This run uses the ASAP7 PDK with modified .lib files. The gates' delay, capacitance and power values were changed, so the results differ from those of the original ASAP7. The other PDK files (.lef, .gds, wire RC) are unchanged.

### config.mk
export PLATFORM = asap7
export DESIGN_NAME = mem_store_buffer
export DESIGN_NICKNAME = d
export VERILOG_FILES = /design/src/rtl/mem_store_buffer.sv
export SDC_FILE = /design/constraint.sdc
export NUM_CORES = 1
export LEC_CHECK = 0
export BUFFER_PORTS_ARGS = -buffer_cell BUFx4_ASAP7_75t_R
export CAP_MARGIN = 25
export CORE_AREA = 1.2 1.2 26.8 27
export CORNER = TC
export DETAILED_ROUTE_END_ITERATION = 7
export DIE_AREA = 0 0 28 28.2
export MAX_ROUTING_LAYER = M5
export PLACE_DENSITY = 0.84
export RECOVER_POWER = 50
export SYNTH_ARGS = -nofsm -noshare
export SYNTH_HDL_FRONTEND = slang
export SYNTH_SLANG_ARGS = --single-unit
export TC_NLDM_LIB_FILES = /design/modified/asap7sc7p5t_AO_RVT_TT_nldm_211120.lib /design/modified/asap7sc7p5t_INVBUF_RVT_TT_nldm_220122.lib /design/modified/asap7sc7p5t_OA_RVT_TT_nldm_211120.lib /design/modified/asap7sc7p5t_SIMPLE_RVT_TT_nldm_211120.lib /design/modified/asap7sc7p5t_SEQ_RVT_TT_nldm_220123.lib
### constraint.sdc
# times in ps, capacitances in fF
create_clock -name clk -period 500 [get_ports clk]
set_input_delay 25 -clock clk [delete_from_list [all_inputs] [get_ports clk]]
set_output_delay 25 -clock clk [all_outputs]
set_load 0.5 [all_outputs]
### src/rtl/mem_store_buffer.sv
// Store buffer and load/store arbiter in front of the unified memory port.
// Stores queue in a FIFO and drain when fetch leaves the port idle; loads
// forward from the youngest matching entry or are issued ahead of drains.
//
// Ports:
//   clk, rst                      clock, asynchronous active-low reset
//   writeIn, readIn               store / load request from the memory stage
//   addressIn, dataIn             request address and store data
//   stall                         hold the pipeline request constant
//   readData, readValid           load result and its one-cycle strobe
//   memBusy                       instruction fetch owns the port this cycle
//   memAddress, memData           memory port address / write data
//   memWrite, memRead             memory port strobes
//   memReadData                   memory read data, one cycle after memRead
//   count                         occupied buffer entries
module mem_store_buffer #(
    parameter int DEPTH  = 4,
    parameter int ADDR_W = 32,
    parameter int DATA_W = 32,
    parameter int CNT_W  = $clog2(DEPTH) + 1
) (
    input  logic              clk,
    input  logic              rst,
    input  logic              writeIn,
    input  logic              readIn,
    input  logic [ADDR_W-1:0] addressIn,
    input  logic [DATA_W-1:0] dataIn,
    output logic              stall,
    output logic [DATA_W-1:0] readData,
    output logic              readValid,
    input  logic              memBusy,
    output logic [ADDR_W-1:0] memAddress,
    output logic [DATA_W-1:0] memData,
    output logic              memWrite,
    output logic              memRead,
    input  logic [DATA_W-1:0] memReadData,
    output logic [CNT_W-1:0]  count
);

    localparam int PTR_W = $clog2(DEPTH);

    typedef enum logic [1:0] {
        IDLE,
        LD_ISSUE,
        LD_DATA
    } state_t;

    state_t state_q, state_d;

    logic [ADDR_W-1:0] addr_q [DEPTH];
    logic [DATA_W-1:0] data_q [DEPTH];
    logic [PTR_W-1:0]  head_q, tail_q;
    logic [CNT_W-1:0]  count_q;
    logic [ADDR_W-1:0] ld_addr_q;
    logic [DATA_W-1:0] rdata_q, rdata_d;
    logic              rvalid_q, rvalid_d;

    logic              full, empty, is_idle;
    logic              load_req, enq, drain;
    logic              hit, fwd, miss, mem_rd;
    logic [DATA_W-1:0] hit_data;
    logic [PTR_W-1:0]  idx;

    assign full     = (count_q == CNT_W'(DEPTH));
    assign empty    = (count_q == '0);
    assign is_idle  = (state_q == IDLE);
    // A simultaneous store and load is treated as a store only.
    assign load_req = readIn & ~writeIn;
    assign enq      = writeIn & ~full;

    // Walk entries oldest to youngest so the last match wins.
    always_comb begin
        hit      = 1'b0;
        hit_data = '0;
        idx      = '0;
        for (int k = 0; k < DEPTH; k++) begin
            idx = head_q + PTR_W'(k);
            if ((CNT_W'(k) < count_q) && (addr_q[idx] == addressIn)) begin
                hit      = 1'b1;
                hit_data = data_q[idx];
            end
        end
    end

    assign fwd   = load_req & is_idle & hit;
    assign miss  = load_req & is_idle & ~hit;
    assign drain = is_idle & ~empty & ~memBusy & ~miss;

    always_comb begin
        state_d  = state_q;
        rvalid_d = 1'b0;
        rdata_d  = rdata_q;
        mem_rd   = 1'b0;
        unique case (state_q)
            IDLE: begin
                if (miss) begin
                    state_d = LD_ISSUE;
                end
                if (fwd) begin
                    rvalid_d = 1'b1;
                    rdata_d  = hit_data;
                end
            end
            LD_ISSUE: begin
                if (!memBusy) begin
                    mem_rd  = 1'b1;
                    state_d = LD_DATA;
                end
            end
            LD_DATA: begin
                rvalid_d = 1'b1;
                rdata_d  = memReadData;
                state_d  = IDLE;
            end
            default: state_d = IDLE;
        endcase
    end

    always_ff @(posedge clk or negedge rst) begin
        if (!rst) begin
            state_q   <= IDLE;
            head_q    <= '0;
            tail_q    <= '0;
            count_q   <= '0;
            ld_addr_q <= '0;
            rdata_q   <= '0;
            rvalid_q  <= 1'b0;
        end else begin
            state_q  <= state_d;
            rdata_q  <= rdata_d;
            rvalid_q <= rvalid_d;
            if (miss) begin
                ld_addr_q <= addressIn;
            end
            if (enq) begin
                tail_q <= tail_q + PTR_W'(1);
            end
            if (drain) begin
                head_q <= head_q + PTR_W'(1);
            end
            unique case ({enq, drain})
                2'b10:   count_q <= count_q + CNT_W'(1);
                2'b01:   count_q <= count_q - CNT_W'(1);
                default: count_q <= count_q;
            endcase
        end
    end

    // Entry storage needs no reset: validity comes from count_q.
    always_ff @(posedge clk) begin
        if (enq) begin
            addr_q[tail_q] <= addressIn;
            data_q[tail_q] <= dataIn;
        end
    end

    // A raw load request can still be high while reset is held, so the
    // stall term is masked to keep every output at zero during reset.
    assign stall = rst & ((writeIn & full) | miss | ~is_idle);

    assign memWrite = drain;
    assign memRead  = mem_rd;

    always_comb begin
        memAddress = '0;
        memData    = '0;
        if (drain) begin
            memAddress = addr_q[head_q];
            memData    = data_q[head_q];
        end else if (mem_rd) begin
            memAddress = ld_addr_q;
        end
    end

    assign readData  = rdata_q;
    assign readValid = rvalid_q;
    assign count     = count_q;

endmodule

### asap7_excerpts/config.mk
# Some lines of asap7/config.mk
# A value set with ?= is a default, which the design's own settings replace.
export DONT_USE_CELLS          = *x1p*_ASAP7* *xp*_ASAP7*
export DONT_USE_CELLS          += SDF* ICG*
export PLACE_DENSITY ?= 0.60
export MIN_ROUTING_LAYER       ?= M2
export MIN_CLK_ROUTING_LAYER   ?= M4
export MAX_ROUTING_LAYER       ?= M7
### asap7_excerpts/tech.lef
# Some lines of asap7/lef/asap7_tech_1x_201209.lef
LAYER M2
  TYPE ROUTING ;
  DIRECTION HORIZONTAL ;
  WIDTH 0.018 ;
  PITCH 0.045 0.036 ;
END M2
LAYER M3
  TYPE ROUTING ;
  DIRECTION VERTICAL ;
  PITCH 0.036 ;
  WIDTH 0.018 ;
END M3
LAYER M4
  TYPE ROUTING ;
  DIRECTION HORIZONTAL ;
  PITCH 0.048 ;
  WIDTH 0.024 ;
END M4
LAYER M5
  TYPE ROUTING ;
  DIRECTION VERTICAL ;
  PITCH 0.048 ;
  WIDTH 0.024 ;
END M5
LAYER M6
  TYPE ROUTING ;
  DIRECTION HORIZONTAL ;
  PITCH 0.064 ;
  WIDTH 0.032 ;
END M6
LAYER M7
  TYPE ROUTING ;
  DIRECTION VERTICAL ;
  PITCH 0.064 ;
  WIDTH 0.032 ;
  TYPE ROUTING ;
  DIRECTION VERTICAL ;
END M7
# Some lines of asap7/lef/asap7sc7p5t_28_R_1x_220121a.lef
SITE asap7sc7p5t
  CLASS CORE ;
  SIZE 0.054 BY 0.270 ;
END asap7sc7p5t
### asap7_excerpts/setRC.tcl
# Some lines of asap7/setRC.tcl
# Resistance in kohm and capacitance in fF, per um of wire. Final timing uses extracted values instead.
set_layer_rc -layer M2 -resistance 4.62311E-02 -capacitance 1.84542E-01
set_layer_rc -layer M3 -resistance 3.63251E-02 -capacitance 1.53955E-01
set_layer_rc -layer M4 -resistance 2.03083E-02 -capacitance 1.89434E-01
set_layer_rc -layer M5 -resistance 1.93005E-02 -capacitance 1.71593E-01
set_layer_rc -layer M6 -resistance 1.18619E-02 -capacitance 1.76146E-01
set_layer_rc -layer M7 -resistance 1.25311E-02 -capacitance 1.47030E-01
set_wire_rc -signal -resistance 3.23151E-02 -capacitance 1.73323E-01
set_wire_rc -clock -resistance 5.13971E-02 -capacitance 1.44549E-01
### asap7_excerpts/modified/cells.lib
/* modified .lib (not the original values) */
/* An excerpt, not the whole library; the values are the modified ones that the flow read. Cells:
   for some kinds of gate, the type with the most instances after synthesis of run 1. Some cells of
   the worst setup path after layout of run 1 are included. Some of that path's arcs have their
   delay table, with only the index points near the path's slews and loads. Where several tables fit
   an arc's edges, the slowest sets its delay; tables that set no delay on this path are left out.
   Further tables are examples, with their first few index points only. All files have the units and
   conditions of the first. Other cells, attributes and tables are omitted. */
/* /design/modified/asap7sc7p5t_AO_RVT_TT_nldm_211120.lib (modified) */
library (asap7sc7p5t_AO_RVT_TT_nldm_211120) {
  delay_model : table_lookup;
  capacitive_load_unit (1,ff);
  leakage_power_unit : "1pW";
  time_unit : "1ps";
  voltage_unit : "1V";
  nom_voltage : 0.7;
  lu_table_template (delay_template_7x7_x1) {
    variable_1 : input_net_transition;
    variable_2 : total_output_net_capacitance;
  }
  power_lut_template (power_template_7x7_x1) {
    variable_1 : input_transition_time;
    variable_2 : total_output_net_capacitance;
  }
  cell (AO21x1_ASAP7_75t_R) {
    area : 0.08748;
    leakage_power () {
      value : 88.5731;
    }
    pin (Y) {
      direction : output;
      function : "(A1 * A2) + (B)";
      max_capacitance : 46.08;
      internal_power () {
        related_pin : "B";
        when : "(!A1 * !A2)";
        rise_power (power_template_7x7_x1) {
          index_1 ("5, 10");
          index_2 ("0.72, 1.44");
          values ( \
            "0.0778254, 0.080947", \
            "0.0746222, 0.0775675" \
          );
        }
      }
    }
    pin (A1) {
      direction : input;
      capacitance : 0.533784;
      rise_capacitance : 0.533784;
      fall_capacitance : 0.52558;
    }
    pin (A2) {
      direction : input;
      capacitance : 0.547219;
      rise_capacitance : 0.547219;
      fall_capacitance : 0.546826;
    }
    pin (B) {
      direction : input;
      capacitance : 0.547908;
      rise_capacitance : 0.54193;
      fall_capacitance : 0.547908;
    }
  }
  cell (AO32x1_ASAP7_75t_R) {
    area : 0.11664;
    pin (Y) {
      direction : output;
      function : "(A1 * A2 * A3) + (B1 * B2)";
      max_capacitance : 46.08;
      timing () {
        related_pin : "B1";
        timing_sense : positive_unate;
        timing_type : combinational;
        when : "(A1 * A2 * !A3 * B2)";
        cell_rise (delay_template_7x7_x1) {
          index_1 ("10, 20");
          index_2 ("2.88, 5.76");
          values ( \
            "35.023, 46.9816", \
            "38.1013, 50.0674" \
          );
        }
      }
    }
    pin (A1) {
      direction : input;
      capacitance : 0.482303;
      rise_capacitance : 0.478571;
      fall_capacitance : 0.482303;
    }
    pin (A2) {
      direction : input;
      capacitance : 0.400197;
      rise_capacitance : 0.400197;
      fall_capacitance : 0.396655;
    }
    pin (A3) {
      direction : input;
      capacitance : 0.446714;
      rise_capacitance : 0.446714;
      fall_capacitance : 0.442609;
    }
    pin (B1) {
      direction : input;
      capacitance : 0.425329;
      rise_capacitance : 0.425329;
      fall_capacitance : 0.425316;
    }
    pin (B2) {
      direction : input;
      capacitance : 0.385088;
      rise_capacitance : 0.385088;
      fall_capacitance : 0.379655;
    }
  }
}
/* /design/modified/asap7sc7p5t_INVBUF_RVT_TT_nldm_220122.lib (modified) */
library (asap7sc7p5t_INVBUF_RVT_TT_nldm_211120) {
  lu_table_template (delay_template_7x7_x1) {
    variable_1 : input_net_transition;
    variable_2 : total_output_net_capacitance;
  }
  cell (BUFx24_ASAP7_75t_R) {
    area : 0.4374;
    pin (Y) {
      direction : output;
      function : "A";
      max_capacitance : 1474.56;
      timing () {
        related_pin : "A";
        timing_sense : positive_unate;
        timing_type : combinational;
        cell_fall (delay_template_7x7_x1) {
          index_1 ("10, 20, 40");
          index_2 ("23.04, 46.08");
          values ( \
            "33.0537, 38.8073", \
            "37.0439, 42.8396", \
            "45.2295, 51.0357" \
          );
        }
      }
    }
    pin (A) {
      direction : input;
      capacitance : 2.7263;
      rise_capacitance : 2.72574;
      fall_capacitance : 2.7263;
    }
  }
  cell (BUFx2_ASAP7_75t_R) {
    area : 0.0729;
    leakage_power () {
      value : 66.8487;
    }
    pin (Y) {
      direction : output;
      function : "A";
      max_capacitance : 92.16;
    }
    pin (A) {
      direction : input;
      capacitance : 0.619764;
      rise_capacitance : 0.619764;
      fall_capacitance : 0.619707;
    }
  }
  cell (INVx1_ASAP7_75t_R) {
    area : 0.04374;
    leakage_power () {
      value : 23.0215;
    }
    pin (Y) {
      direction : output;
      function : "!A";
      max_capacitance : 46.08;
      timing () {
        related_pin : "A";
        timing_sense : negative_unate;
        timing_type : combinational;
        cell_rise (delay_template_7x7_x1) {
          index_1 ("5, 10");
          index_2 ("0.72, 1.44, 2.88");
          values ( \
            "6.49272, 9.25077, 14.641", \
            "8.1774, 10.9189, 16.2741" \
          );
        }
      }
    }
    pin (A) {
      direction : input;
      capacitance : 0.657124;
      rise_capacitance : 0.657124;
      fall_capacitance : 0.656826;
    }
  }
}
/* /design/modified/asap7sc7p5t_OA_RVT_TT_nldm_211120.lib (modified) */
library (asap7sc7p5t_OA_RVT_TT_nldm_211120) {
  lu_table_template (delay_template_7x7_x1) {
    variable_1 : input_net_transition;
    variable_2 : total_output_net_capacitance;
  }
  cell (OA21x2_ASAP7_75t_R) {
    area : 0.10206;
    leakage_power () {
      value : 104.915;
    }
    pin (Y) {
      direction : output;
      function : "(A1 * B) + (A2 * B)";
      max_capacitance : 92.16;
    }
    pin (A1) {
      direction : input;
      capacitance : 0.42156;
      rise_capacitance : 0.41583;
      fall_capacitance : 0.42156;
    }
    pin (A2) {
      direction : input;
      capacitance : 0.444517;
      rise_capacitance : 0.443782;
      fall_capacitance : 0.444517;
    }
    pin (B) {
      direction : input;
      capacitance : 0.435217;
      rise_capacitance : 0.435217;
      fall_capacitance : 0.429484;
    }
  }
  cell (OAI22x1_ASAP7_75t_R) {
    area : 0.1458;
    pin (Y) {
      direction : output;
      function : "(!A1 * !A2) + (!B1 * !B2)";
      max_capacitance : 46.08;
      timing () {
        related_pin : "A2";
        timing_sense : negative_unate;
        timing_type : combinational;
        when : "(!A1 * B1 * !B2)";
        cell_rise (delay_template_7x7_x1) {
          index_1 ("20, 40, 80");
          index_2 ("0.72, 1.44, 2.88");
          values ( \
            "10.132, 12.3072, 16.3193", \
            "12.9997, 15.9547, 20.833", \
            "17.1001, 20.9146, 27.4005" \
          );
        }
      }
    }
    pin (A1) {
      direction : input;
      capacitance : 0.813405;
      rise_capacitance : 0.801207;
      fall_capacitance : 0.813405;
    }
    pin (A2) {
      direction : input;
      capacitance : 0.918232;
      rise_capacitance : 0.918232;
      fall_capacitance : 0.91678;
    }
    pin (B1) {
      direction : input;
      capacitance : 0.743848;
      rise_capacitance : 0.742572;
      fall_capacitance : 0.743848;
    }
    pin (B2) {
      direction : input;
      capacitance : 0.85256;
      rise_capacitance : 0.85256;
      fall_capacitance : 0.840788;
    }
  }
}
/* /design/modified/asap7sc7p5t_SIMPLE_RVT_TT_nldm_211120.lib (modified) */
library (asap7sc7p5t_SIMPLE_RVT_TT_nldm_211120) {
  lu_table_template (delay_template_7x7_x1) {
    variable_1 : input_net_transition;
    variable_2 : total_output_net_capacitance;
  }
  power_lut_template (power_template_7x7_x1) {
    variable_1 : input_transition_time;
    variable_2 : total_output_net_capacitance;
  }
  cell (AND2x2_ASAP7_75t_R) {
    area : 0.08748;
    leakage_power () {
      value : 70.3994;
    }
    pin (Y) {
      direction : output;
      function : "(A * B)";
      max_capacitance : 92.16;
    }
    pin (A) {
      direction : input;
      capacitance : 0.420494;
      rise_capacitance : 0.420494;
      fall_capacitance : 0.40899;
    }
    pin (B) {
      direction : input;
      capacitance : 0.4579;
      rise_capacitance : 0.457642;
      fall_capacitance : 0.4579;
    }
  }
  cell (AND5x1_ASAP7_75t_R) {
    area : 0.11664;
    pin (Y) {
      direction : output;
      function : "(A * B * C * D * E)";
      max_capacitance : 368.64;
      timing () {
        related_pin : "E";
        timing_sense : positive_unate;
        timing_type : combinational;
        cell_rise (delay_template_7x7_x1) {
          index_1 ("5, 10");
          index_2 ("5.76, 11.52");
          values ( \
            "59.4257, 82.5047", \
            "60.3846, 83.4564" \
          );
        }
      }
    }
    pin (A) {
      direction : input;
      capacitance : 0.448445;
      rise_capacitance : 0.446782;
      fall_capacitance : 0.448445;
    }
    pin (B) {
      direction : input;
      capacitance : 0.406866;
      rise_capacitance : 0.406866;
      fall_capacitance : 0.397573;
    }
    pin (C) {
      direction : input;
      capacitance : 0.406059;
      rise_capacitance : 0.406059;
      fall_capacitance : 0.395751;
    }
    pin (D) {
      direction : input;
      capacitance : 0.407311;
      rise_capacitance : 0.407311;
      fall_capacitance : 0.396082;
    }
    pin (E) {
      direction : input;
      capacitance : 0.439371;
      rise_capacitance : 0.439371;
      fall_capacitance : 0.42727;
    }
  }
  cell (NAND2x1_ASAP7_75t_R) {
    area : 0.08748;
    leakage_power () {
      value : 58.3907;
    }
    pin (Y) {
      direction : output;
      function : "(!A) + (!B)";
      max_capacitance : 46.08;
      timing () {
        related_pin : "A";
        timing_sense : negative_unate;
        timing_type : combinational;
        cell_rise (delay_template_7x7_x1) {
          index_1 ("10, 20");
          index_2 ("0.72, 1.44");
          values ( \
            "7.2555, 9.0924", \
            "9.45042, 11.2527" \
          );
        }
      }
    }
    pin (A) {
      direction : input;
      capacitance : 1.00008;
      rise_capacitance : 1.00008;
      fall_capacitance : 0.963511;
    }
    pin (B) {
      direction : input;
      capacitance : 1.00023;
      rise_capacitance : 0.998731;
      fall_capacitance : 1.00023;
    }
  }
  cell (NOR2x1_ASAP7_75t_R) {
    area : 0.08748;
    leakage_power () {
      value : 59.9058;
    }
    pin (Y) {
      direction : output;
      function : "(!A * !B)";
      max_capacitance : 46.08;
      internal_power () {
        related_pin : "B";
        rise_power (power_template_7x7_x1) {
          index_1 ("5, 10");
          index_2 ("0.72, 1.44");
          values ( \
            "0.2258, 0.230225", \
            "0.218641, 0.225451" \
          );
        }
      }
    }
    pin (A) {
      direction : input;
      capacitance : 0.841142;
      rise_capacitance : 0.809544;
      fall_capacitance : 0.841142;
    }
    pin (B) {
      direction : input;
      capacitance : 0.854431;
      rise_capacitance : 0.854431;
      fall_capacitance : 0.852356;
    }
  }
  cell (NOR3x2_ASAP7_75t_R) {
    area : 0.2916;
    pin (Y) {
      direction : output;
      function : "(!A * !B * !C)";
      max_capacitance : 92.16;
      timing () {
        related_pin : "A";
        timing_sense : negative_unate;
        timing_type : combinational;
        cell_fall (delay_template_7x7_x1) {
          index_1 ("20, 40");
          index_2 ("1.44, 2.88, 5.76");
          values ( \
            "14.571, 17.91, 23.293", \
            "18.8477, 23.2993, 30.439" \
          );
        }
      }
    }
    pin (A) {
      direction : input;
      capacitance : 2.23679;
      rise_capacitance : 2.23679;
      fall_capacitance : 2.23021;
    }
    pin (B) {
      direction : input;
      capacitance : 2.18748;
      rise_capacitance : 2.10186;
      fall_capacitance : 2.18748;
    }
    pin (C) {
      direction : input;
      capacitance : 2.01792;
      rise_capacitance : 1.92292;
      fall_capacitance : 2.01792;
    }
  }
  cell (OR2x6_ASAP7_75t_R) {
    area : 0.17496;
    pin (Y) {
      direction : output;
      function : "(A) + (B)";
      max_capacitance : 184.32;
      timing () {
        related_pin : "B";
        timing_sense : positive_unate;
        timing_type : combinational;
        cell_fall (delay_template_7x7_x1) {
          index_1 ("20, 40");
          index_2 ("2.88, 5.76, 11.52, 23.04");
          values ( \
            "24.6798, 27.0392, 30.8274, 37.1299", \
            "28.7682, 31.1378, 34.9316, 41.2266" \
          );
        }
      }
    }
    pin (A) {
      direction : input;
      capacitance : 1.11844;
      rise_capacitance : 1.11844;
      fall_capacitance : 1.11775;
    }
    pin (B) {
      direction : input;
      capacitance : 1.10321;
      rise_capacitance : 1.07887;
      fall_capacitance : 1.10321;
    }
  }
  cell (OR3x1_ASAP7_75t_R) {
    area : 0.08748;
    leakage_power () {
      value : 74.0899;
    }
    pin (Y) {
      direction : output;
      function : "(A) + (B) + (C)";
      max_capacitance : 46.08;
    }
    pin (A) {
      direction : input;
      capacitance : 0.65066;
      rise_capacitance : 0.65066;
      fall_capacitance : 0.648353;
    }
    pin (B) {
      direction : input;
      capacitance : 0.608368;
      rise_capacitance : 0.595917;
      fall_capacitance : 0.608368;
    }
    pin (C) {
      direction : input;
      capacitance : 0.608683;
      rise_capacitance : 0.59507;
      fall_capacitance : 0.608683;
    }
  }
  cell (TIEHIx1_ASAP7_75t_R) {
    area : 0.04374;
    leakage_power () {
      value : 0.412112;
    }
    pin (H) {
      direction : output;
      function : "1";
    }
  }
  cell (XNOR2x2_ASAP7_75t_R) {
    area : 0.16038;
    leakage_power () {
      value : 196.326;
    }
    pin (Y) {
      direction : output;
      function : "(A * B) + (!A * !B)";
      max_capacitance : 92.16;
      timing () {
        related_pin : "A";
        timing_sense : positive_unate;
        timing_type : combinational;
        when : "B";
        cell_rise (delay_template_7x7_x1) {
          index_1 ("5, 10, 20");
          index_2 ("1.44, 2.88, 5.76");
          values ( \
            "16.9815, 19.8474, 24.769", \
            "17.8769, 20.7424, 25.665", \
            "19.6202, 22.4762, 27.3805" \
          );
        }
      }
    }
    pin (A) {
      direction : input;
      capacitance : 0.787851;
      rise_capacitance : 0.784398;
      fall_capacitance : 0.787851;
    }
    pin (B) {
      direction : input;
      capacitance : 0.761682;
      rise_capacitance : 0.761682;
      fall_capacitance : 0.676974;
    }
  }
}
/* /design/modified/asap7sc7p5t_SEQ_RVT_TT_nldm_220123.lib (modified) */
library (asap7sc7p5t_SEQ_RVT_TT_nldm_220123) {
  lu_table_template (delay_template_7x7) {
    variable_1 : input_net_transition;
    variable_2 : total_output_net_capacitance;
  }
  power_lut_template (passive_power_template_7x1) {
    variable_1 : input_transition_time;
  }
  cell (DFFASRHQNx1_ASAP7_75t_R) {
    area : 0.37908;
    pin (QN) {
      direction : output;
      function : "IQN";
      max_capacitance : 46.08;
      timing () {
        related_pin : "CLK";
        timing_sense : non_unate;
        timing_type : rising_edge;
        cell_fall (delay_template_7x7) {
          index_1 ("20, 40");
          index_2 ("0.72, 1.44, 2.88");
          values ( \
            "65.4191, 72.0673, 82.4291", \
            "71.8692, 78.5254, 88.8902" \
          );
        }
      }
    }
    pin (CLK) {
      direction : input;
      capacitance : 0.536963;
      rise_capacitance : 0.536963;
      fall_capacitance : 0.534871;
    }
    pin (D) {
      direction : input;
      capacitance : 0.651548;
      rise_capacitance : 0.651548;
      fall_capacitance : 0.648156;
    }
    pin (RESETN) {
      direction : input;
      capacitance : 0.858156;
      rise_capacitance : 0.858156;
      fall_capacitance : 0.855296;
    }
    pin (SETN) {
      direction : input;
      capacitance : 1.25216;
      rise_capacitance : 1.2496;
      fall_capacitance : 1.25216;
    }
    ff (IQN,IQNN) {
      clear : "!SETN";
      clocked_on : "CLK";
      next_state : "!D";
      preset : "!RESETN";
    }
  }
  cell (DFFHQNx1_ASAP7_75t_R) {
    area : 0.2916;
    leakage_power () {
      value : 144.734;
    }
    pin (QN) {
      direction : output;
      function : "IQN";
      max_capacitance : 46.08;
    }
    pin (CLK) {
      direction : input;
      capacitance : 0.550694;
      rise_capacitance : 0.550382;
      fall_capacitance : 0.550694;
      internal_power () {
        when : "(!D * !QN)";
        fall_power (passive_power_template_7x1) {
          index_1 ("5, 10, 20");
          values ( \
            "0.447593, 0.444916, 0.440315" \
          );
        }
      }
    }
    pin (D) {
      direction : input;
      capacitance : 0.648234;
      rise_capacitance : 0.648234;
      fall_capacitance : 0.644619;
    }
    ff (IQN,IQNN) {
      clocked_on : "CLK";
      next_state : "!D";
    }
  }
}
# results with the modified .lib
Word level (Yosys, flattened, before mapping)
Memories as Yosys holds them, arrays and structs flattened.
Index checks and enable logic that the tools add are counted.
{"block": "word_totals", "regBits": 74, "ram_bits": 256, "inputBits": 101, "out_inout_bits": 103, "mem_count": 2}
{"memory": "addr_q", "words": 4, "width": 32, "read_ports": 4, "rd_ports_with_merged_regs": 0, "write_ports": 1, "line_no": "50", "text": "logic [ADDR_W-1:0] addr_q [DEPTH];"}
{"memory": "data_q", "words": 4, "width": 32, "read_ports": 4, "rd_ports_with_merged_regs": 0, "write_ports": 1, "line_no": "51", "text": "logic [DATA_W-1:0] data_q [DEPTH];"}
{"block": "op_classes", "n_addsub": 6, "magnitude_cmp": 4, "n_eq_ne": 12, "n_mux": 23, "n_bitwise": 19, "n_reduce_logical": 10}
{"operator": "32-bit two-way mux", "n": 8}
{"operator": "32-bit == test", "n": 4}
{"operator": "32-bit case mux with 2 select lines", "n": 1}
{"operator": "1-bit bitwise AND", "n": 10}
{"operator": "1-bit two-way mux", "n": 9}
{"operator": "1-bit NOT", "n": 7}
{"operator": "1-bit by 3-bit < comparator with 1-bit output (first input constant)", "n": 2}
{"operator": "2-bit by 3-bit < comparator with 1-bit output (first input constant)", "n": 2}
{"operator": "3-bit case mux with 2 select lines", "n": 1}
{"operator": "2-bit by 1-bit adder with 2-bit output (second input constant)", "n": 2}
{"operator": "2-bit adder (second input constant)", "n": 2}
{"operator": "2-bit by 1-bit == test with 1-bit output (second input constant)", "n": 2}
{"operator": "2-bit == test (second input constant)", "n": 2}
{"operator": "1-bit logical AND", "n": 4}
{"operator": "2-bit two-way mux", "n": 2}
{"operator": "2-bit by 1-bit != test with 1-bit output (second input constant)", "n": 2}
{"operator": "2-bit case mux with 2 select lines", "n": 1}
{"operator": "2-bit AND reduction", "n": 2}
{"operator": "2-bit nonzero test", "n": 2}
{"operator": "3-bit by 1-bit adder with 3-bit output (second input constant)", "n": 1}
{"operator": "3-bit == test (second input constant)", "n": 1}
{"operator": "3-bit zero test", "n": 1}
{"operator": "3-bit by 1-bit subtractor with 3-bit output (second input constant)", "n": 1}
{"operator": "2-bit zero test", "n": 1}
{"operator": "other kinds (3)", "n": 4}

Longest topological paths before layout
Gate-level depths: netlist of run 1.
An unclocked memory read counts as a cell.
{"block": "depth", "word_depth": 13, "ltp_mapped": 16, "depth_no_buf": 11}

Least setup slack after synthesis of run 1
OpenSTA, ideal clock, no wires.
{"block": "synth_path", "kind": "flip-flop to output port", "startpoint": "reg head_q[1]", "endpoint": "out memData[12]", "arrival_time_ps": 481.2, "slack_ps": -6.2, "stages_incl_launch_ff": 15, "cell_sequence": "DFFASRHQNx1 -> BUFx2 -> BUFx2 -> OA211x2 -> OR3x1 -> AOI22x1 -> AND5x1 -> AND2x2 -> AO32x1 -> NOR3x2 -> OR2x2 -> INVx2 -> BUFx6f -> BUFx4f -> AND2x4"}
{"block": "synth_between", "elab_chain_cells": 12, "elab_cells_between_ends": 22, "cone_classes": "3 x add/sub; 4 x eq/ne; 5 x mux; 4 x bitwise; 4 x reduce/logical; 2 x memory"}
{"item": "start, declared", "line_no": "52", "text": "logic [PTR_W-1:0] head_q, tail_q;"}
{"item": "start signal, assigned", "line_no": "139", "text": "head_q <= head_q + PTR_W'(1);"}
{"item": "2-bit by 1-bit adder with 2-bit output or memory 4 x 32 bit (tied branches)"}
{"item": "memory 4 x 32 bit or 32-bit == test (tied branches)"}
{"item": "32-bit == test or 1-bit logical AND (tied branches)", "line_no": "78", "text": "if ((CNT_W'(k) < count_q) && (addr_q[idx] == addressIn)) begin"}
{"item": "1-bit logical AND or 1-bit two-way mux (tied branches)", "line_no": "78"}
{"item": "1-bit two-way mux (3 in a row)", "line_no": "78"}
{"item": "1-bit NOT", "line_no": "86", "text": "assign miss = load_req & is_idle & ~hit;"}
{"item": "1-bit bitwise AND", "line_no": "86"}
{"item": "1-bit NOT", "line_no": "87", "text": "assign drain = is_idle & ~empty & ~memBusy & ~miss;"}
{"item": "1-bit bitwise AND", "line_no": "87"}
{"item": "32-bit two-way mux *", "line_no": "167", "text": "if (drain) begin"}
{"item": "end, declared", "line_no": "33", "text": "output logic [DATA_W-1:0] memData,"}
Every way passes the cells marked *; elsewhere a longest branch is shown, timed or not.

Worst setup path after layout of run 1
{"block": "layout_path", "startpoint": "reg head_q[0]", "endpoint": "out memAddress[14]"}
{"block": "layout_between", "elab_chain_cells": 12, "elab_cells_between_ends": 21, "cone_classes": "3 x add/sub; 4 x eq/ne; 5 x mux; 4 x bitwise; 4 x reduce/logical; 1 x memory"}
{"item": "2-bit by 1-bit adder with 2-bit output or memory 4 x 32 bit (tied branches)"}
{"item": "memory 4 x 32 bit *"}
{"item": "32-bit == test or 1-bit logical AND (tied branches)", "line_no": "78"}
{"item": "1-bit logical AND or 1-bit two-way mux (tied branches)", "line_no": "78"}
{"item": "1-bit two-way mux (3 in a row)", "line_no": "78"}
{"item": "1-bit NOT", "line_no": "86"}
{"item": "1-bit bitwise AND", "line_no": "86"}
{"item": "1-bit NOT", "line_no": "87"}
{"item": "1-bit bitwise AND", "line_no": "87"}
{"item": "32-bit two-way mux *", "line_no": "167"}
{"item": "end, declared", "line_no": "32", "text": "output logic [ADDR_W-1:0] memAddress,"}
Marked as above.

Cells and area after synthesis of run 1, for the excerpt's cell types
{"cell_type": "AO21x1", "n": 553, "total_area_um2": 48.376}
{"cell_type": "NOR2x1", "n": 381, "total_area_um2": 33.330}
{"cell_type": "DFFHQNx1", "n": 256, "total_area_um2": 74.650}
{"cell_type": "BUFx2", "n": 252, "total_area_um2": 18.371}
{"cell_type": "AND2x2", "n": 216, "total_area_um2": 18.896}
{"cell_type": "INVx1", "n": 205, "total_area_um2": 8.967}
{"cell_type": "NAND2x1", "n": 200, "total_area_um2": 17.496}
{"cell_type": "OA21x2", "n": 188, "total_area_um2": 19.187}
{"cell_type": "DFFASRHQNx1", "n": 74, "total_area_um2": 28.052}
{"cell_type": "XNOR2x2", "n": 64, "total_area_um2": 10.264}
{"cell_type": "AND5x1", "n": 44, "total_area_um2": 5.132}
{"cell_type": "AO32x1", "n": 35, "total_area_um2": 4.082}
{"cell_type": "OR3x1", "n": 35, "total_area_um2": 3.062}
{"cell_type": "OAI22x1", "n": 19, "total_area_um2": 2.770}
{"cell_type": "NOR3x2", "n": 1, "total_area_um2": 0.292}
{"cell_type": "TIEHIx1", "n": 1, "total_area_um2": 0.044}
{"cell_type": "types not in the excerpt (35)", "n": 546, "total_area_um2": 69.313}
{"cell_type": "total", "n": 3070, "total_area_um2": 362.284}

Slew, load and delay along the final worst setup path of run 1
Loads are pin plus wire capacitance. Wire resistance can move a delay away from a plain table lookup.
{"block": "layout_path_start", "kind": "flip-flop to output port", "launch_clock_arrival_ps": 107.4}
{"cell_type": "DFFASRHQNx1", "pins": "CLK -> QN", "edge_in_out": "rise -> fall", "wire_delay_in_ps": 0.0, "input_transition_ps": 20.7, "fanout": 1, "load_cap_fF": 1.57, "cell_delay_ps": 73.2}
{"cell_type": "BUFx6f", "pins": "A -> Y", "edge_in_out": "fall -> fall", "wire_delay_in_ps": 0.1, "input_transition_ps": 32.8, "fanout": 6, "load_cap_fF": 11.65, "cell_delay_ps": 34.5}
{"cell_type": "BUFx24", "pins": "A -> Y", "edge_in_out": "fall -> fall", "wire_delay_in_ps": 0.9, "input_transition_ps": 21.7, "fanout": 5, "load_cap_fF": 22.97, "cell_delay_ps": 35.6}
{"cell_type": "BUFx12f", "pins": "A -> Y", "edge_in_out": "fall -> fall", "wire_delay_in_ps": 8.0, "input_transition_ps": 32.7, "fanout": 17, "load_cap_fF": 13.48, "cell_delay_ps": 31.0}
{"cell_type": "NAND2x1", "pins": "A -> Y", "edge_in_out": "fall -> rise", "wire_delay_in_ps": 3.0, "input_transition_ps": 19.0, "fanout": 2, "load_cap_fF": 1.19, "cell_delay_ps": 10.4}
{"cell_type": "OA21x2", "pins": "B -> Y", "edge_in_out": "rise -> rise", "wire_delay_in_ps": 0.1, "input_transition_ps": 15.2, "fanout": 1, "load_cap_fF": 0.69, "cell_delay_ps": 15.3}
{"cell_type": "AO21x1", "pins": "A2 -> Y", "edge_in_out": "rise -> rise", "wire_delay_in_ps": 0.1, "input_transition_ps": 6.2, "fanout": 2, "load_cap_fF": 1.99, "cell_delay_ps": 22.6}
{"cell_type": "OA22x2", "pins": "B1 -> Y", "edge_in_out": "rise -> rise", "wire_delay_in_ps": 0.3, "input_transition_ps": 22.4, "fanout": 1, "load_cap_fF": 0.57, "cell_delay_ps": 16.8}
{"cell_type": "AND5x1", "pins": "E -> Y", "edge_in_out": "rise -> rise", "wire_delay_in_ps": 0.0, "input_transition_ps": 6.0, "fanout": 1, "load_cap_fF": 1.88, "cell_delay_ps": 44.0}
{"cell_type": "AND5x2", "pins": "B -> Y", "edge_in_out": "rise -> rise", "wire_delay_in_ps": 0.4, "input_transition_ps": 25.6, "fanout": 2, "load_cap_fF": 1.88, "cell_delay_ps": 40.1}
{"cell_type": "AO32x1", "pins": "B1 -> Y", "edge_in_out": "rise -> rise", "wire_delay_in_ps": 0.2, "input_transition_ps": 18.0, "fanout": 2, "load_cap_fF": 3.06, "cell_delay_ps": 38.1}
{"cell_type": "NOR3x2", "pins": "A -> Y", "edge_in_out": "rise -> fall", "wire_delay_in_ps": 0.4, "input_transition_ps": 33.9, "fanout": 2, "load_cap_fF": 2.24, "cell_delay_ps": 19.7}
{"cell_type": "OR2x6", "pins": "B -> Y", "edge_in_out": "fall -> fall", "wire_delay_in_ps": 0.3, "input_transition_ps": 22.1, "fanout": 2, "load_cap_fF": 8.39, "cell_delay_ps": 28.9}
{"cell_type": "BUFx6f", "pins": "A -> Y", "edge_in_out": "fall -> fall", "wire_delay_in_ps": 0.5, "input_transition_ps": 15.9, "fanout": 20, "load_cap_fF": 23.89, "cell_delay_ps": 29.0}
{"cell_type": "OAI22x1", "pins": "A2 -> Y", "edge_in_out": "fall -> rise", "wire_delay_in_ps": 16.4, "input_transition_ps": 63.3, "fanout": 1, "load_cap_fF": 1.02, "cell_delay_ps": 16.8}
{"cell_type": "BUFx4", "pins": "A -> Y", "edge_in_out": "rise -> rise", "wire_delay_in_ps": 0.1, "input_transition_ps": 27.8, "fanout": 1, "load_cap_fF": 0.76, "cell_delay_ps": 32.2}
{"block": "layout_path_end", "arrival_time_ps": 626.6, "t_required_ps": 475.0, "slack_ps": -151.6}

# results with the modified .lib
==> metrics, run 1 <==
sequential share of power 0.210; combinational share of power 0.703; Hold Path End ld_addr_q[20]$_DFFE_PN0P_; Peak Freq 1530 MHz; ant diodes 0; TNS Setup -15,373 ps; final setup fails 184; CP max stage delay between 70 and 80 ps; Leakage 232 nW; Die ar. 790 sq um; CTS sink count 330; Slowest-stage cell, CP DFFASRHQNx1; worst-skew pair later-pin latency 115 ps; min Tclk post-route ~650 ps; Synth async-reset ratio 0.224; unrepaired setup endpoints after global routing yes; CTS tree done; Congestion Overflow GR 0; Initial DRC Count 966; Post-Syn Instances 3,070; Detailed Place HPWL about 6.8 mm; Rel. slew slack -0.717; DR vias/cell 8.36; crit end category output port; starting density of the core 0.553; antenna-violating nets left 0; Clk pwr share 0.087; PD cells 16,000 nW/um^2; Internal Power 4.00 mW; pin count of the biggest net entering global routing 129; Core Box Area 655 sq um; Max-cap violations 1; layout cell share with drive strength beyond 1 0.434; TritonRoute pass-1 iters 4; syn_area_per_cell 0.118 sq um; Post-route DRC 0; Crit path top cell by count BUFx6f; WP data required 475 ps; worst-case clock buffer depth 3; Final Slew Violations about 270; Layout Skew 15.7 ps; most frequent cells in the layout 552 x AO21x1, 375 x NOR2x1, 322 x BUFx2; Final Hold Fails 0; # IOs between 200 and 250; routed wire length per instance 2.87 microns; Placed Cells 3,495; outcome finished with violations; Seq/Total Area, Yosys 0.283; Synth area leaders DFFHQNx1 21%, AO21x1 13%, NOR2x1 9.2%; total CTS buffers 19; crit-path cells BUFx6f, BUFx24, BUFx12f, NAND2x1, OA21x2, AO21x1, OA22x2, AND5x1, AND5x2, AO32x1, NOR3x2, OR2x6, BUFx6f, OAI22x1, BUFx4; P&R area growth vs syn 21.0%; post-synth cell types 51; FF-to-FF End data_q[0][16]$_DFFE_PP_; sw frac 0.430; htree depth 1; Crit Path Category flop to output port; via count between 30,000 and 40,000; yosys warns 1; Worst Path Buf+Inv 5; Tot Pwr 7.02 mW; total wire length 11.2 mm; Yosys top cell area share 0.206; Tcrit/Tclk final 1.30; GP Congestion about 0.73; Tightest Hold Check Type input pin to flop; first-pass GRT wire length roughly 16 mm; I/O Buffers 203; flop-to-flop setup slack -116 ps; worst setup margin -152 ps; fin cells 3,896; min-delay src addressIn[20]; Least-Margin Pin Slew approximately 550 ps; clock root buffer master BUFx8; post-synthesis cell area ~360 sq um; prevailing post-synth register cell DFFHQNx1; critical path launch point type flop; Sw Pwr 3.02 mW; commonest non-fill, non-tap cell in the layout AO21x1; flops & latches, synth 330; Filler cells about 2,800; vias in the first global route 28,800; Yosys top cell by area DFFHQNx1; R2R Path Start count[2]$_DFFE_PN0P_; Critical Path AT 627 ps; worst hold stages 4; CTS clock-pin slew for the worst setup and hold paths 23 ps; CP top delay family buffers and inverters; Max FO, Critical Path 20; failing checks capacitance limit, slew limit, setup timing; Die Y-Extent between 20 and 30 microns; Site Rows 95; chip width 28 microns; worst-case reg-to-reg path depth 7; pre-CTS setup slack -66.2 ps; gr usage total 0.204; Peak VDD IR 6.87 mV; final net count approximately 3,700
==> cell type report <==
| class | count | area [sq um] | area share |
|---|---|---|---|
| Multi-Input combinational cell | 2246 | 230 | 0.524 |
| Sequential cell | 330 | 103 | 0.234 |
| Timing Repair Buffer | 766 | 78.6 | 0.179 |
| Inverter | 208 | 9.51 | 0.0217 |
| Tap cell | 238 | 6.94 | 0.0158 |
| Clock buffer | 25 | 6.42 | 0.0146 |
| Tie cell | 74 | 3.24 | 0.00738 |
| Clock inverter | 8 | 1.12 | 0.00256 |
| Timing Repair inverter | 1 | 0.321 | 0.000732 |
==> routing by layer <==
metal	track usage	wire length (microns)
M2	0.327	3210
M7	-	0
M5	0.0527	627
M4	0.0412	1720
M6	-	0
M3	0.340	5620
==> state kept, by name, summed over array words and instances, names as in the netlist <==
signal	count
readValid	1
tail_q	2
readData	32
head_q	2
data_q	128
ld_addr_q	32
state_q	2
addr_q	128
count	3
==> power groups by stage <==
| stage | registers (mW) | logic [mW] | clock network, mW |
|---|---|---|---|
| after floorplan | 1.43 | 3.46 | 0 |
| after global placement | 1.48 | 4.30 | 0 |
| after detailed placement | 1.48 | 4.37 | 0 |
| after CTS | 1.46 | 4.67 | 0.605 |
| after global routing | 1.49 | 5.07 | 0.627 |
| final | 1.47 | 4.94 | 0.612 |
==> synth_stat cells, types with 8 or more instances <==
| master | instances |
|---|---|
| AND2x2 | 216 |
| AND2x4 | 28 |
| AND3x1 | 19 |
| AND4x1 | 18 |
| AND5x1 | 44 |
| AO211x2 | 8 |
| AO21x1 | 553 |
| AO22x1 | 15 |
| AO32x1 | 35 |
| AOI211x1 | 15 |
| AOI21x1 | 40 |
| AOI22x1 | 39 |
| BUFx2 | 252 |
| BUFx3 | 17 |
| BUFx6f | 10 |
| DFFASRHQNx1 | 74 |
| DFFHQNx1 | 256 |
| INVx1 | 205 |
| NAND2x1 | 200 |
| NOR2x1 | 381 |
| NOR3x1 | 8 |
| OA211x2 | 183 |
| OA21x2 | 188 |
| OA22x2 | 39 |
| OA33x2 | 8 |
| OAI21x1 | 54 |
| OAI22x1 | 19 |
| OR2x2 | 11 |
| OR3x1 | 35 |
| XNOR2x2 | 64 |
==> stage by stage <==
| step | cell area, sq um | utilization | hold WS [ps] |
|---|---|---|---|
| 5_1_grt | 438 | 0.669 | 2.18 |
| 3_3_place_gp | 392 | 0.598 | 49.2 |
| 3_5_place_dp | 392 | 0.598 | 48.3 |
| 2_1_floorplan | 366 | - | 0.874 |
| 4_1_cts | 430 | 0.657 | 0.0629 |
| 6_report | 438 | 0.669 | 2.15 |
==> worst reg2reg max path, stage delays in order, from the launching register on <==
cell	delay, ps
DFFASRHQNx1	111
NOR2x1	39
NOR2x1	43
AND3x1	33
BUFx3	150
NOR2x1	165
AO21x1	36
BUFx2	26
==> logic make-up after synthesis <==
| group | count (synthesis) | synth area share |
|---|---|---|
| AO/OA/AOI/OAI | 1206 | 0.352 |
| XOR/XNOR | 66 | 0.0293 |
| buffers and inverters | 493 | 0.0864 |
| flip-flops | 330 | 0.283 |
| other | 1 | 0.000121 |
| AND/OR/NAND/NOR | 974 | 0.249 |
==> what timing repair did <==
item,4_1_cts,5_1_grt
pin swaps,18,56
hold buffers,313,0
setup buffers,7,21
endpoints found under the setup margin,137,137
gates resized for setup,104,188
hold endpoints to repair,359,0
gates cloned,16,16
==> worst max-delay path by stage <==
stage / start / end / slack [ps] / cells after the start
finish: head_q[0]$_DFFE_PN0P_ / memAddress[14] / -152 / 15
global route: head_q[0]$_DFFE_PN0P_ / memAddress[8] / -165 / 16
CTS: head_q[0]$_DFFE_PN0P_ / memAddress[8] / -142 / 17
detailed placement: head_q[0]$_DFFE_PN0P_ / memAddress[8] / -66 / 15
global placement: head_q[0]$_DFFE_PN0P_ / memAddress[18] / -56 / 15
floorplan: head_q[1]$_DFFE_PN0P_ / memData[12] / 0.9 / 15
No activity file was read; power rests on OpenSTA's default activity.
==> run 2, diff against run 1 <==
CAP_MARGIN = 15   (was 25)
REMOVE_ABC_BUFFERS = 1   (was default)
# results with the modified .lib
==> run 2 against run 1 <==
The flow finishes with violations (slew limit, setup timing). Non-clock buffer count is 45 higher. Die area unchanged. Via count shrank 0.19%. Largest power group unchanged.
==> metrics, run 2 (synthesis gave the netlist of run 1 again) <==
outcome finished with violations (unchanged); failing checks slew limit, setup timing (was capacitance limit, slew limit, setup timing); TritonRoute pass-1 iters 4 (unchanged); Largest regs addr_q (128), data_q (128) (unchanged); Hold Path End ld_addr_q[28]$_DFFE_PN0P_ (was ld_addr_q[20]$_DFFE_PN0P_); Core Box Area 655 sq um (unchanged); final net count 3,791 (was 3,747); critical path launch point type flop (unchanged); Detailed Place HPWL 6.84 mm (was 6.83 mm); total CTS buffers 19 (unchanged); Sw Pwr 2.99 mW (was 3.02 mW); Peak VDD IR 6.20 mV (was 6.87 mV); Layout Skew 13.4 ps (was 15.7 ps); R2R Path Start head_q[0]$_DFFE_PN0P_ (was count[2]$_DFFE_PN0P_); CP max stage delay 74 ps (was 73 ps); Critical Path Start head_q[0]$_DFFE_PN0P_ (unchanged); GP Congestion 0.758 (was 0.730); Rel. slew slack -0.0684 (was -0.717); unrepaired setup endpoints after global routing yes (unchanged); most frequent cells in the layout 552 x AO21x1, 365 x NOR2x1, 345 x BUFx2 (was 552 x AO21x1, 375 x NOR2x1, 322 x BUFx2); Leakage 233 nW (was 232 nW); CTS sink count 330 (unchanged); I/O Buffers 203 (unchanged); combinational share of power 0.700 (was 0.703); Least-Margin Pin Slew 342 ps (was 549 ps); CTS clock-pin slew for the worst setup and hold paths 23 ps (about the same); Tcrit/Tclk final 1.38 (was 1.30); Post-route DRC 0 (unchanged); routed wire length per instance 2.77 microns (was 2.87 microns); FF-to-FF End head_q[1]$_DFFE_PN0P_ (was data_q[0][16]$_DFFE_PP_); Site Rows 95 (unchanged); min-delay src addressIn[28] (was addressIn[20]); ant diodes 0 (unchanged); clock root buffer master BUFx8 (unchanged); Crit path top cell by count BUFx12f (was BUFx6f); Critical Path AT 663 ps (was 627 ps); worst setup margin -188 ps (was -152 ps); Clk pwr share 0.089 (was 0.087); Final Hold Fails 0 (unchanged); Crit Path Category flop to output port (unchanged); PD cells 15,800 nW/um^2 (was 16,000 nW/um^2); final setup fails 137 (was 184); Peak Freq 1450 MHz (was 1530 MHz); crit-path cells BUFx3, BUFx12f, BUFx12f, BUFx12f, AND2x2, AOI211x1, OR3x1, AND5x1, AND4x1, AND3x4, AO32x1, NOR3x2, OR2x6, INVx11, BUFx12f, BUFx12f, AND2x4, BUFx6f (was BUFx6f, BUFx24, BUFx12f, NAND2x1, OA21x2, AO21x1, OA22x2, AND5x1, AND5x2, AO32x1, NOR3x2, OR2x6, BUFx6f, OAI22x1, BUFx4); Max-cap violations 0 (was 1); TNS Setup -16,261 ps (was -15,373 ps); min Tclk post-route 688 ps (was 652 ps); chip width 28 microns (unchanged); worst-skew pair later-pin latency 114 ps (was 115 ps); Die ar. 790 sq um (unchanged); first-pass GRT wire length 15.7 mm (was 15.9 mm); worst hold stages 4 (unchanged); Internal Power 3.97 mW (was 4.00 mW); sequential share of power 0.211 (was 0.210); Die Y-Extent 28.2 microns (unchanged); via count 32,500 (was 32,600); fin cells 3,941 (was 3,896); Slowest-stage cell, CP DFFASRHQNx1 (unchanged); Placed Cells 3,521 (was 3,495); Tightest Hold Check Type input pin to flop (unchanged); DR vias/cell 8.25 (was 8.36); Max FO, Critical Path 8 (was 20); layout cell share with drive strength beyond 1 0.441 (was 0.434); crit end category output port (unchanged); Final Slew Violations 29 (was 268); P&R area growth vs syn 22.0% (was 21.0%); total wire length 10.9 mm (was 11.2 mm); flop-to-flop setup slack -93 ps (was -116 ps); # IOs 204 (unchanged); WP data required 475 ps (about the same); htree depth 1 (unchanged); CTS tree done (unchanged); Congestion Overflow GR 0 (unchanged); starting density of the core 0.553 (unchanged); worst-case clock buffer depth 3 (unchanged); commonest non-fill, non-tap cell in the layout AO21x1 (unchanged); sw frac 0.430 (about the same); Initial DRC Count 953 (was 966); pin count of the biggest net entering global routing 93 (was 129); worst-case reg-to-reg path depth 18 (was 7); gr usage total 0.199 (was 0.204); antenna-violating nets left 0 (unchanged); vias in the first global route 29,000 (was 28,800)
run 2: cell types whose count changed in the layout (fill, tap and decap cells not counted), moves of 3 or more:
cell,change
BUFx16f,-3
BUFx3,+27
BUFx6f,-7
NOR2x1,-10
CKINVDCx5p33,+3
AO22x2,-7
BUFx2,+23
NOR2x2,+10
BUFx4f,-13
AO22x1,+7
BUFx4,+16
BUFx12f,+4
run 2: power groups by stage:
stage,sequential (mW),combinational [mW],clock [mW]
after floorplan,1.50,2.40,0
after global placement,1.47,4.32,0
after detailed placement,1.48,4.40,0
after CTS,1.46,4.68,0.613
after global routing,1.49,5.02,0.639
final,1.47,4.87,0.619
run 2: final cells by class:
class	count	area, sq um
Clock buffer	22	6.11
Clock inverter	12	2.29
Fill cell	2964	213
Inverter	208	9.62
Multi-Input combinational cell	2246	230
Sequential cell	330	103
Tap cell	238	6.94
Tie cell	74	3.24
Timing Repair Buffer	811	80.9
run 2: worst max-delay path, delay by kind of cell (launching register included):
kind,cells,cell delay [ps]
AND/OR/NAND/NOR,8,220
AO/OA/AOI/OAI,2,58
flip-flops,1,74
buffers and inverters,8,182
run 2: timing repair:
action	4_1_cts	5_1_grt
cloned	10	11
pin swaps	26	37
endpoints found under the hold margin	375	0
gates resized for setup	90	169
hold buffers	330	0
endpoints found under the setup margin	137	137
setup buffers	22	21
run 2: metal layers:
layer / vias to the layer above / global-route usage / wire length, microns
M5: 0 / 0.0310 / 473
M6: 0 / - / 0
M1: 11800 / - / -
M3: 3083 / 0.339 / 5670
M2: 17200 / 0.336 / 3220
M4: 441 / 0.0311 / 1560
M7: - / - / 0
run 2: worst max path at each step:
stage                   to  slack, ps  cells past startpoint
3_5_place_dp   memData[31]        -74                     16
5_1_grt        memData[21]       -202                     18
6_report       memData[21]       -188                     18
3_3_place_gp   memData[31]        -60                     16
2_1_floorplan   memData[0]      -2427                     11
4_1_cts        memData[21]       -174                     18
run 2: through the flow:
step           hold slack (ps)  setup WS, ps  utilization  instance area [sq um]  power [mW]
2_1_floorplan            0.874         -2427            -                    343        3.90
3_3_place_gp              44.6         -59.7        0.601                    394        5.79
3_5_place_dp              44.0         -73.8        0.601                    394        5.88
4_1_cts                  0.553          -174        0.662                    434        6.75
5_1_grt                  0.575          -202        0.675                    442        7.15
6_report                  2.12          -188        0.675                    442        6.96
==> run 3, diff against run 2 <==
CORE_AREA = 2 2 27.6 27.8   (was 1.2 1.2 26.8 27)
DIE_AREA = 0 0 29.6 29.8   (was 0 0 28 28.2)
SKIP_CTS_REPAIR_TIMING = 1   (was default)
# results with the modified .lib
==> run 3 against run 2 <==
The run ends with capacitance limit, slew limit, setup timing unresolved. Routed wire length fell by 3.9%. Cell count is 2.1% lower. First-iteration DRC count is 15% lower. Clock power is essentially flat. Register-to-register slack worse by 18 ps. Global-route usage decreased by 3.4 points. Via count shrank 3.1%. Die area increased by 12%. Clock skew is 0.29 ps higher. Sequential power is essentially flat. Power is 2.7% lower. Highest routed layer unchanged.
==> metrics, run 3 (synthesis gave the netlist of run 1 again) <==
Filler cells 3,076 (was 2,964); cell area after layout 427 sq um (was 442 sq um); first-pass GRT wire length 14.6 mm (was 15.7 mm); Peak Freq 1460 MHz (was 1450 MHz); Die Y-Extent 29.8 microns (was 28.2 microns); Congestion Overflow GR 0 (unchanged); routed wire length per instance 2.72 microns (was 2.77 microns); CP max stage delay 89 ps (was 74 ps); chip width 29.6 microns (was 28 microns); gr usage total 0.165 (was 0.199); I/O Buffers 203 (unchanged); antenna-violating nets left 0 (unchanged); Least-Margin Pin Slew 639 ps (was 342 ps); worst-case clock buffer depth 3 (unchanged); unrepaired setup endpoints after global routing yes (unchanged); worst-case reg-to-reg path depth 7 (was 18); Post-DP Area 393 sq um (was 394 sq um); Max-cap violations 3 (was 0); Detailed Place HPWL 6.94 mm (was 6.84 mm); clock root buffer master BUFx8 (unchanged); Core Box Area 648 sq um (was 655 sq um); # IOs 204 (unchanged); final net count 3,711 (was 3,791); Critical Path AT 662 ps (was 663 ps); PD cells 15,900 nW/um^2 (was 15,800 nW/um^2); Layout Skew 13.7 ps (was 13.4 ps); pin count of the biggest net entering global routing 117 (was 93); Site Rows 94 (was 95); worst setup margin -187 ps (was -188 ps); Rel. slew slack -0.995 (was -0.0684); Post-route DRC 0 (unchanged); P&R area growth vs syn 17.9% (was 22.0%); pre-CTS setup slack -54.7 ps (was -73.8 ps); layout cell share with drive strength beyond 1 0.423 (was 0.441); via count 31,500 (was 32,500); crit end category output port (unchanged); crit-path cells BUFx10, BUFx12f, BUFx12f, NAND2x1, OA211x2, OR3x1, AND4x1, AND5x1, AND4x1, AO22x2, NOR3x2, OR2x2, INVx5, BUFx6f, AO22x1, BUFx4 (was BUFx3, BUFx12f, BUFx12f, BUFx12f, AND2x2, AOI211x1, OR3x1, AND5x1, AND4x1, AND3x4, AO32x1, NOR3x2, OR2x6, INVx11, BUFx12f, BUFx12f, AND2x4, BUFx6f); Tightest Hold Check Type input pin to flop (unchanged); critical path launch point type flop (unchanged); CTS clock-pin slew for the worst setup and hold paths 23 ps (about the same); starting density of the core 0.559 (was 0.553); Final Slew Violations 365 (was 29); CTS sink count 330 (unchanged); Leakage 220 nW (was 233 nW); CTS tree done (unchanged); Tcrit/Tclk final 1.37 (was 1.38); Max FO, Critical Path 14 (was 8); Die ar. 882 sq um (was 790 sq um); fin cells 3,859 (was 3,941); vias in the first global route 26,600 (was 29,000); uppermost routed layer M5 (unchanged); M4 WL 1.70 mm (was 1.56 mm); htree depth 1 (unchanged); min Tclk post-route 687 ps (was 688 ps); WL M2 3.16 mm (was 3.22 mm); failing checks capacitance limit, slew limit, setup timing (was slew limit, setup timing); DR vias/cell 8.16 (was 8.25); final setup fails 231 (was 137); Crit Path Category flop to output port (unchanged); GP Congestion 0.728 (was 0.758); worst hold stages 5 (was 4); Largest regs addr_q (128), data_q (128) (unchanged); Placed Cells 3,498 (was 3,521); outcome finished with violations (unchanged); Tot Pwr 6.78 mW (was 6.96 mW); Final Hold Fails 0 (unchanged); ant diodes 0 (unchanged); total CTS buffers 19 (unchanged); worst-skew pair later-pin latency 112 ps (was 114 ps); total wire length 10.5 mm (was 10.9 mm); TritonRoute pass-1 iters 4 (unchanged); Initial DRC Count 813 (was 953); Peak VDD IR 6.62 mV (was 6.20 mV); WP data required 475 ps (about the same); Fin Hold WS 1.16 ps (was 2.12 ps); Slowest-stage cell, CP DFFASRHQNx1 (unchanged); commonest non-fill, non-tap cell in the layout AO21x1 (unchanged); M3 wire len 5.23 mm (was 5.67 mm); most frequent cells in the layout 553 x AO21x1, 381 x NOR2x1, 319 x BUFx2 (was 552 x AO21x1, 365 x NOR2x1, 345 x BUFx2)
==> run 3: cell types whose count changed in the layout (fill, tap and decap cells not counted), sizes merged <==
cell / change
INV: -4
CKINVDC: -5
BUF: -71
==> run 3: power by group <==
group | switching (mW) | internal, mW | leakage (nW) | total (mW)
registers | 0.352 | 1.12 | 45.2 | 1.47
clock network | 0.315 | 0.303 | 5.41 | 0.618
logic | 2.23 | 2.47 | 170 | 4.69
==> run 3: cell type report <==
type / instances / area (sq um) / share of cell area
clock buffers: 32 / 7.17 / 0.0168
clock inverters: 2 / 0.394 / 0.000922
inverters: 208 / 9.42 / 0.0221
multi-input cells: 2246 / 229 / 0.536
flip-flops and latches: 330 / 103 / 0.241
well taps: 236 / 6.88 / 0.0161
tie cells: 74 / 3.24 / 0.00758
repair buffers: 730 / 68.4 / 0.160
repair inverters: 1 / 0.0875 / 0.000205
==> run 3: final timing paths <==
path / endpoint / start / slack (ps)
max: memAddress[5] / head_q[0]$_DFFE_PN0P_ / -187
min: readData[11]$_DFFE_PN0P_ / readIn / 1
max reg2reg: data_q[2][6]$_DFFE_PP_ / count[2]$_DFFE_PN0P_ / -111
min reg2reg: readData[10]$_DFFE_PN0P_ / readData[10]$_DFFE_PN0P_ / 64
max in group asynchronous: readData[0]$_DFFE_PN0P_ / rst / 361
min in group asynchronous: ld_addr_q[11]$_DFFE_PN0P_ / rst / 16
==> run 3: layer usage <==
metal  vias to the layer above  global-route usage
M7                           -                   -
M6                           0                   -
M5                           0              0.0299
M4                         329              0.0384
M3                        2775               0.266
M2                       16800               0.281
M1                       11600                   -
==> run 3: through the flow <==
stage / setup TNS, ps / util
detailed placement: -4330 / 0.606
global placement: -3549 / 0.606
CTS: -12667 / 0.617
global route: -19827 / 0.659
finish: -17868 / 0.659
floorplan: -345177 / -
==> run 3: worst max-delay path, delay by kind of cell, from the launching register on <==
family,cells,cell delay (ps)
AOI/OAI and AO/OA,3,81
and+or+nand+nor,7,175
DFF,1,89
buffers and inverters,6,180
